## src/rtl/key_search_controller.sv

```systemverilog
// Sequences a brute-force RC4 key search: steps candidate keys through a range and drives
// the decrypt and verify sub-cores through their start/finish handshakes.
module key_search_controller #(
    parameter int unsigned          KEY_WIDTH = 24,
    parameter logic [KEY_WIDTH-1:0] KEY_START = '0,
    parameter logic [KEY_WIDTH-1:0] KEY_END   = KEY_WIDTH'(24'h3FFFFF),
    parameter logic [KEY_WIDTH-1:0] KEY_STEP  = KEY_WIDTH'(1)
) (
    input  logic                 clk,
    input  logic                 reset_n,
    input  logic                 start,
    input  logic                 stop,
    output logic                 dec_start,
    input  logic                 dec_finish,
    output logic                 ver_start,
    input  logic                 ver_finish,
    input  logic                 ver_result,
    output logic [KEY_WIDTH-1:0] secret_key,
    output logic                 busy,
    output logic                 done,
    output logic                 found,
    output logic [KEY_WIDTH-1:0] attempts
);

    typedef enum logic [3:0] {
        StIdle, StLoadKey, StDecStart, StDecArm, StDecWait, StVerStart,
        StVerArm, StVerWait, StNextKey, StFound, StExhausted, StStopped
    } state_e;

    state_e             state;
    state_e             state_next;
    logic [KEY_WIDTH:0] key_sum;

    // One extra bit so the end-of-range test can never be fooled by wrap-around.
    assign key_sum = {1'b0, secret_key} + {1'b0, KEY_STEP};

    always_comb begin
        state_next = state;
        unique case (state)
            StIdle, StFound, StExhausted, StStopped: begin
                if (start) state_next = StLoadKey;
            end
            StLoadKey:  state_next = StDecStart;
            StDecStart: state_next = StDecArm;
            // Sub-cores still show the previous finish level for one cycle after start.
            StDecArm:   state_next = StDecWait;
            StDecWait: begin
                if (dec_finish) state_next = StVerStart;
            end
            StVerStart: state_next = StVerArm;
            StVerArm:   state_next = StVerWait;
            StVerWait: begin
                if (ver_finish) state_next = ver_result ? StFound : StNextKey;
            end
            StNextKey: begin
                if (stop) begin
                    state_next = StStopped;
                end else if (key_sum > {1'b0, KEY_END}) begin
                    state_next = StExhausted;
                end else begin
                    state_next = StDecStart;
                end
            end
            default: state_next = StIdle;
        endcase
    end

    // Outputs are decoded from the next state so they are registered yet aligned to the state.
    always_ff @(posedge clk or negedge reset_n) begin
        if (!reset_n) begin
            state      <= StIdle;
            secret_key <= '0;
            attempts   <= '0;
            dec_start  <= 1'b0;
            ver_start  <= 1'b0;
            busy       <= 1'b0;
            done       <= 1'b0;
            found      <= 1'b0;
        end else begin
            state     <= state_next;
            dec_start <= (state_next == StDecStart);
            ver_start <= (state_next == StVerStart);
            busy      <= !(state_next inside {StIdle, StFound, StExhausted, StStopped});
            done      <= (state_next inside {StFound, StExhausted, StStopped});
            found     <= (state_next == StFound);
            if (state == StLoadKey) begin
                secret_key <= KEY_START;
                attempts   <= '0;
            end
            if (state == StVerWait && ver_finish && attempts != '1) begin
                attempts <= attempts + KEY_WIDTH'(1);
            end
            if (state == StNextKey && state_next == StDecStart) begin
                secret_key <= key_sum[KEY_WIDTH-1:0];
            end
        end
    end

endmodule

```

## config.mk

```make
export PLATFORM = asap7
export DESIGN_NAME = key_search_controller
export DESIGN_NICKNAME = d
export VERILOG_FILES = /design/src/rtl/key_search_controller.sv
export SDC_FILE = /design/constraint.sdc
export NUM_CORES = 1
export LEC_CHECK = 0
export BUFFER_PORTS_ARGS = -buffer_cell BUFx2_ASAP7_75t_R
export CORE_MARGIN = 1.5
export CORE_UTILIZATION = 64
export CORNER = WC
export CTS_BUF_LIST = BUFx4_ASAP7_75t_R
export CTS_CLUSTER_SIZE = 24
export DETAILED_ROUTE_END_ITERATION = 12
export GPL_TIMING_DRIVEN = 0
export PLACE_DENSITY_LB_ADDON = 0.25
export SYNTH_ARGS = -nofsm -noshare
export SYNTH_HDL_FRONTEND = slang
export SYNTH_SLANG_ARGS = --single-unit
```

## constraint.sdc

```tcl
# times in ps, capacitances in fF
create_clock -name clk -period 1090 [get_ports clk]
set_clock_uncertainty 15 [all_clocks]
set_input_delay 109 -clock clk [delete_from_list [all_inputs] [get_ports clk]]
set_output_delay 109 -clock clk [all_outputs]
set_load 0.5 [all_outputs]
```

==> flow_metrics.env, run 1 <==
export IMPL_leakage_nw=706
export IMPL_mostFrequentLayoutCells="BUFx2 (72), INVx1 (63), DFFASRHQNx1 (55), TIEHIx1 (55), AO21x1 (37)"
export IMPL_die_width_um=12.0
export IMPL_wl_m4_um=145
export IMPL_synth_top_area_share_pct=40.3
export IMPL_netlist_top_cells_area="DFFASRHQNx1 (40%), AO21x1 (6.3%), INVx1 (5.3%), OR3x1 (5.1%), OAI21x1 (4.5%)"
export IMPL_clockBufferDepth=2
export IMPL_max_clock_freq_ghz=1.61
export IMPL_worstMarginPinSlew_ps=142
export IMPL_max_vdd_ir_drop_uv=1270
export IMPL_yosysWarnings=1
export IMPL_drtAntennaViolNets=0
export IMPL_cts_hold_buf=0
export IMPL_num_rows=32
export IMPL_postCtsSetupBuffers=0
export IMPL_slowest_stage="DFFASRHQNx1"
export IMPL_cp_start_kind="flip-flop"
export IMPL_m2_length_um=375
export IMPL_yosysSeqAreaShare_pct=40.3
export IMPL_die_area_um2=144
export IMPL_place_ws_ps=492
export IMPL_layout_drive_gt1_share_pct=30.4
export IMPL_root_buffer="BUFx4"
export IMPL_power_density_nw_per_um2=2580
export IMPL_gr_usage_all_layers_pct=8.75
export IMPL_place_area_um2=60.6
export IMPL_fin_ws_ps=468
export IMPL_finish_instance_area_um2=61.3
export IMPL_final_common_cell="BUFx2"
export IMPL_setup_tns_final_ps=0
export IMPL_period_share_pct=57.0
export IMPL_worstReg2RegStart="state[3]"
export IMPL_drc=0
export IMPL_synth_distinct_cells=37
export IMPL_path_common_cell="INVx1"
export IMPL_die_h_um=12.0
export IMPL_final_max_slew_violation_count=0
export IMPL_grt_pass1_vias=3673
export IMPL_synth_top_cell_by_area="DFFASRHQNx1"
export IMPL_clock_sinks=55
export IMPL_cap_violations=0
export IMPL_path_cells="INVx1 > AND2x2 > AOI21x1 > AND3x1 > INVx1 > OR3x2 > INVx5 > AO32x1 > BUFx3"
export IMPL_dp_hpwl_um=809
export IMPL_utilization_pct=79.1
export IMPL_min_path_type="in -> async"
export IMPL_setup_violations=0
export IMPL_wirelength_um=1050
export IMPL_drt_first_pass_iters=4
export IMPL_cp_data_arrival_time_ps=665
export IMPL_start_util_pct=66.9
export IMPL_final_hold_violation_count=0
export IMPL_critPathBufInv=4
export IMPL_rsz0062_at_grt="no"
export IMPL_grt_overflow=0
export IMPL_synthCells=393
export IMPL_cts_resized=0
export IMPL_finalPower_uw=158
export IMPL_fin_nets=520
export IMPL_cp_startpoint="state[3]"
export IMPL_via_per_inst=7.10
export IMPL_cts_max_level=2
export IMPL_ys_ff_latch=55
export IMPL_grt_pass1_wl_um=1730
export IMPL_crit_family="simple AND/OR/NAND/NOR gates"
export IMPL_cts_tree="built"
export IMPL_critical_path_required_ps=1134
export IMPL_setup_worst_path_end_class="flip-flop"
export IMPL_avgSynthCellArea_um2=0.132
export IMPL_dr_wl_m3_um=509
export IMPL_max_stage_delay_ps=134
export IMPL_cts_inserted_buffers=5
export IMPL_num_vias=4102
export IMPL_place_congestion=0.546
export IMPL_fin_crit_ps=622
export IMPL_wl_per_cell_um=1.82
export IMPL_status="finished clean"
export IMPL_worstPathMaxFanout=8
export IMPL_core_area_um2=77.4
export IMPL_relSlewSlack_pct=55.6
export IMPL_drtIter0Drc=117
export IMPL_boundaryPins=60
export IMPL_place_port_buffers=57
export IMPL_insertion_delay_ps=87
export IMPL_critPathKind="reg -> reg"
export IMPL_syn2layout_area_growth_pct=18.4
export IMPL_syn_area_um2=51.8
export IMPL_routed_top_layer="M5"
export IMPL_diodes=0
export IMPL_clk_pin_slew_ps=47
export IMPL_grt_max_degree=29
-- logic make-up (layout without fill, tap and decap cells) --
| group | Yosys count | in the layout | synth area share, % |
|---|---|---|---|
| other | 2 | 57 | 0.169 |
| buffers and inverters | 95 | 161 | 10.8 |
| AO/OA/AOI/OAI | 106 | 106 | 24.0 |
| flip-flops | 55 | 55 | 40.3 |
| XOR/XNOR | 1 | 1 | 0.310 |
| AND/OR/NAND/NOR | 134 | 134 | 24.5 |
-- stage by stage --
| stage | instances | hold WS (ps) |
|---|---|---|
| finish | 578 | 14.6 |
| detailed placement | 570 | 77.5 |
| CTS | 578 | 15.9 |
| floorplan | 448 | 65.8 |
| global placement | 569 | 76.4 |
| global route | 578 | 16.6 |
-- worst reg2reg max path, stage by stage (launching register included) --
cell and delay, ps:
DFFASRHQNx1 134, INVx1 57, AND2x2 49, AOI21x1 34, AND3x1 66, INVx1 56
OR3x2 89, INVx5 27, AO32x1 41, BUFx3 26
-- flip-flops by register name, summed over array words and instances (netlist names) --
name,count
attempts,24
busy,1
dec_start,1
done,1
found,1
secret_key,22
state,4
ver_start,1
-- layer usage --
layer	GRT usage (%)	vias up
M1	-	1537
M2	21.4	2195
M3	17.0	332
M4	2.54	38
M5	1.75	0
M6	0	0
M7	0	-
-- final cells by class --
cell class | instances | area [µm²]
multi-input cells | 241 | 25.3
flip-flops and latches | 55 | 20.8
fillers | 400 | 16.2
repair buffers | 58 | 4.49
inverters | 64 | 2.86
plain buffers | 31 | 2.71
tie cells | 57 | 2.49
well taps | 64 | 1.87
clock buffers | 5 | 0.510
clock inverters | 3 | 0.233
-- worst paths after layout --
kind	to	slack, ps	cells past startpoint
worst max-delay path	secret_key[13]	468	9
worst min-delay path	attempts[1]	15	1
worst max register to register	secret_key[13]	468	9
worst min register to register	secret_key[20]	77	1
max in group asynchronous	state[1]	937	2
min in group clk	ver_start	23	2
-- synth_stat cells --
cell type / n
AND2x2: 14
AND2x4: 1
AND3x1: 17
AND4x1: 5
AND5x1: 5
AO211x2: 3
AO21x1: 37
AO221x1: 7
AO22x1: 1
AO32x1: 10
AOI211x1: 1
AOI21x1: 6
BUFx2: 16
BUFx3: 11
BUFx6f: 4
DFFASRHQNx1: 55
INVx1: 63
INVx5: 1
NAND2x1: 7
NOR2x1: 19
NOR2x2: 1
NOR3x1: 1
OA211x2: 1
OA21x2: 13
OA31x2: 7
OAI21x1: 20
OR2x2: 9
OR2x4: 1
OR2x6: 1
OR3x1: 30
OR3x2: 2
OR4x1: 14
OR4x2: 4
OR5x1: 3
TIEHIx1: 1
TIELOx1: 1
XNOR2x2: 1
-- report_power, final --
| part | total (mW) | switching (mW) | internal (mW) |
|---|---|---|---|
| registers | 0.0435 | 0.00610 | 0.0373 |
| logic | 0.0919 | 0.0531 | 0.0383 |
| clock network | 0.0229 | 0.0154 | 0.00757 |
(Power assumes the default switching activity.)
==> inputs of run 2 (changes only) <==
--- a/config.mk
+++ b/config.mk
@@ -7,7 +7,7 @@
 export LEC_CHECK = 0
 export BUFFER_PORTS_ARGS = -buffer_cell BUFx2_ASAP7_75t_R
 export CORE_MARGIN = 1.5
-export CORE_UTILIZATION = 64
+export CORE_UTILIZATION = 59
 export CORNER = WC
 export CTS_BUF_LIST = BUFx4_ASAP7_75t_R
 export CTS_CLUSTER_SIZE = 24
==> constraint.sdc (replaced) <==
# times in ps, capacitances in fF
create_clock -name clk -period 580 [get_ports clk]
set_clock_uncertainty 15 [all_clocks]
set_input_delay 58 -clock clk [delete_from_list [all_inputs] [get_ports clk]]
set_output_delay 58 -clock clk [all_outputs]
set_load 0.5 [all_outputs]
==> flow_metrics.env, run 2 (synthesis results as in run 1) <==
export IMPL_status="finished clean"
export IMPL_fillers=489
export IMPL_power_density_nw_per_um2=4890
export IMPL_r2r_setup_slack_ps=10
export IMPL_dp_hpwl_um=824
export IMPL_critPathKind="reg -> reg"
export IMPL_timing_rr_end="attempts[19]"
export IMPL_die_width_um=12.4
export IMPL_critPathBufInv=2
export IMPL_num_rows=34
export IMPL_final_max_slew_violation_count=0
export IMPL_root_buffer="BUFx4"
export IMPL_wirelength_um=1100
export IMPL_fin_ws_ps=9.57
export IMPL_place_congestion=0.551
export IMPL_finish_instance_area_um2=62.5
export IMPL_dp_cells=574
export IMPL_worstReg2RegStart="attempts[0]"
export IMPL_final_cells=595
export IMPL_layout_drive_gt1_share_pct=32.4
export IMPL_die_area_um2=153
export IMPL_swShare_pct=46.9
export IMPL_syn2layout_area_growth_pct=20.6
export IMPL_grt_pass1_wl_um=1780
export IMPL_p_int_uw=162
export IMPL_cp_startpoint="attempts[0]"
export IMPL_p_sw_uw=143
export IMPL_min_path_type="in -> async"
export IMPL_max_stage_delay_ps=124
export IMPL_clk_pin_slew_ps=48
export IMPL_top_register="attempts"
export IMPL_biggestRegsByFlops="attempts x24, secret_key x22, state x4"
export IMPL_drt_first_pass_iters=3
export IMPL_max_vdd_ir_drop_uv=2080
export IMPL_fin_nets=533
export IMPL_boundaryPins=60
export IMPL_place_port_buffers=57
export IMPL_setup_worst_path_end_class="flip-flop"
export IMPL_critical_path_required_ps=630
export IMPL_cp_start_kind="flip-flop"
export IMPL_worstMarginPinSlew_ps=174
export IMPL_cap_violations=0
export IMPL_r2r_cells=8
export IMPL_fin_crit_ps=570
export IMPL_mostFrequentLayoutCells="BUFx2 (83), INVx1 (62), DFFASRHQNx1 (55), TIEHIx1 (55), AO21x1 (37)"
export IMPL_leakage_nw=724
export IMPL_insertion_delay_ps=88
export IMPL_final_hold_violation_count=0
export IMPL_grt_pass1_vias=3824
export IMPL_seq_power_share_pct=26.0
export IMPL_slowest_stage="DFFASRHQNx1"
export IMPL_max_clock_freq_ghz=1.75
export IMPL_cts_inserted_buffers=5
export IMPL_multi_input_area_um2=25.3
export IMPL_period_share_pct=98.3
export IMPL_wl_per_cell_um=1.84
export IMPL_worstPathMaxFanout=9
export IMPL_cts_tree="built"
export IMPL_place_area_um2=60.7
export IMPL_via_per_inst=7.01
export IMPL_clockBufferDepth=2
export IMPL_clock_sinks=55
export IMPL_cp_data_arrival_time_ps=621
export IMPL_num_vias=4169
export IMPL_core_area_um2=85.8
export IMPL_die_h_um=12.4
export IMPL_grt_max_degree=31
export IMPL_crit_family="simple AND/OR/NAND/NOR gates"
export IMPL_cts_max_level=2
export IMPL_diodes=0
export IMPL_grt_overflow=0
export IMPL_seqCellArea_um2=20.8
export IMPL_relSlewSlack_pct=45.5
export IMPL_place_ws_ps=-15.3
export IMPL_drtIter0Drc=96
export IMPL_clockPowerShare_pct=14.7
export IMPL_setup_violations=0
export IMPL_drc=0
export IMPL_final_common_cell="BUFx2"
export IMPL_largest_register_ffs=24
export IMPL_path_cells="OR4x1 > BUFx6f > OR2x6 > OR3x2 > OR5x1 > NOR2x1 > AO32x1 > BUFx3"
export IMPL_gr_usage_all_layers_pct=8.76
export IMPL_start_util_pct=60.4
export IMPL_p_comb_share_pct=59.3
export IMPL_drtAntennaViolNets=0
[run 2: power by group through the flow]
stage          Sequential [mW]  Combinational [mW]  Clock, mW
4_1_cts                 0.0799               0.176     0.0457
3_3_place_gp            0.0832               0.168          0
5_1_grt                 0.0801               0.190     0.0478
2_1_floorplan           0.0816               0.141          0
6_report                0.0794               0.181     0.0451
3_5_place_dp            0.0833               0.171          0
[run 2: how the worst max path moves through the flow]
stage          depth (start not counted)  slack, ps            end
2_1_floorplan                          8         31   attempts[19]
3_3_place_gp                           9        -15  secret_key[7]
3_5_place_dp                           9        -15  secret_key[7]
4_1_cts                                8          5   attempts[19]
5_1_grt                                8         -2   attempts[19]
6_report                               8         10   attempts[19]
[run 2: area by class of cell]
cell class / instances / share of cell area, %
Tap cell: 68 / 3.17
Tie cell: 57 / 3.99
Buffer: 31 / 4.34
Clock inverter: 3 / 0.467
Inverter: 64 / 4.60
Clock buffer: 5 / 0.817
Multi-Input combinational cell: 241 / 40.5
Timing Repair Buffer: 71 / 8.75
Sequential cell: 55 / 33.4
[run 2: through the flow]
step | power (mW) | util [%] | TNS, ps | hold slack, ps
6_report | 0.306 | 72.8 | 0 | 10.5
3_3_place_gp | 0.252 | 70.4 | -66.4 | 73.6
4_1_cts | 0.302 | 72.4 | 0 | 11.0
2_1_floorplan | 0.223 | - | 0 | 14.8
3_5_place_dp | 0.254 | 70.7 | -72.8 | 67.4
5_1_grt | 0.318 | 72.8 | -2.34 | 12.0
[run 2: worst reg2reg max path: cells and delay by family (launching register included)]
| family | cells | stage delay [ps] |
|---|---|---|
| AO/OA/AOI/OAI | 1 | 39 |
| buffers and inverters | 2 | 63 |
| flip-flops | 1 | 124 |
| AND/OR/NAND/NOR | 5 | 308 |
[run 2: routing by layer]
layer	GRT usage, %	part of all wire [%]	wire length, µm	vias to the layer above
M3	17.8	49	536	319
M1	-	-	-	1563
M2	20.4	35	381	2251
M7	0	0	0	-
M4	3.01	14	153	36
M5	1.46	2.2	24	0
M6	0	0	0	0
[run 2: repair_timing]
item / CTS / global route
endpoints found under the hold margin: 26 / 0
gates resized for setup: 1 / 1
hold buffers: 5 / 0
pin swaps: 0 / 1
endpoints found under the setup margin: 5 / 14
setup buffers: 3 / 5
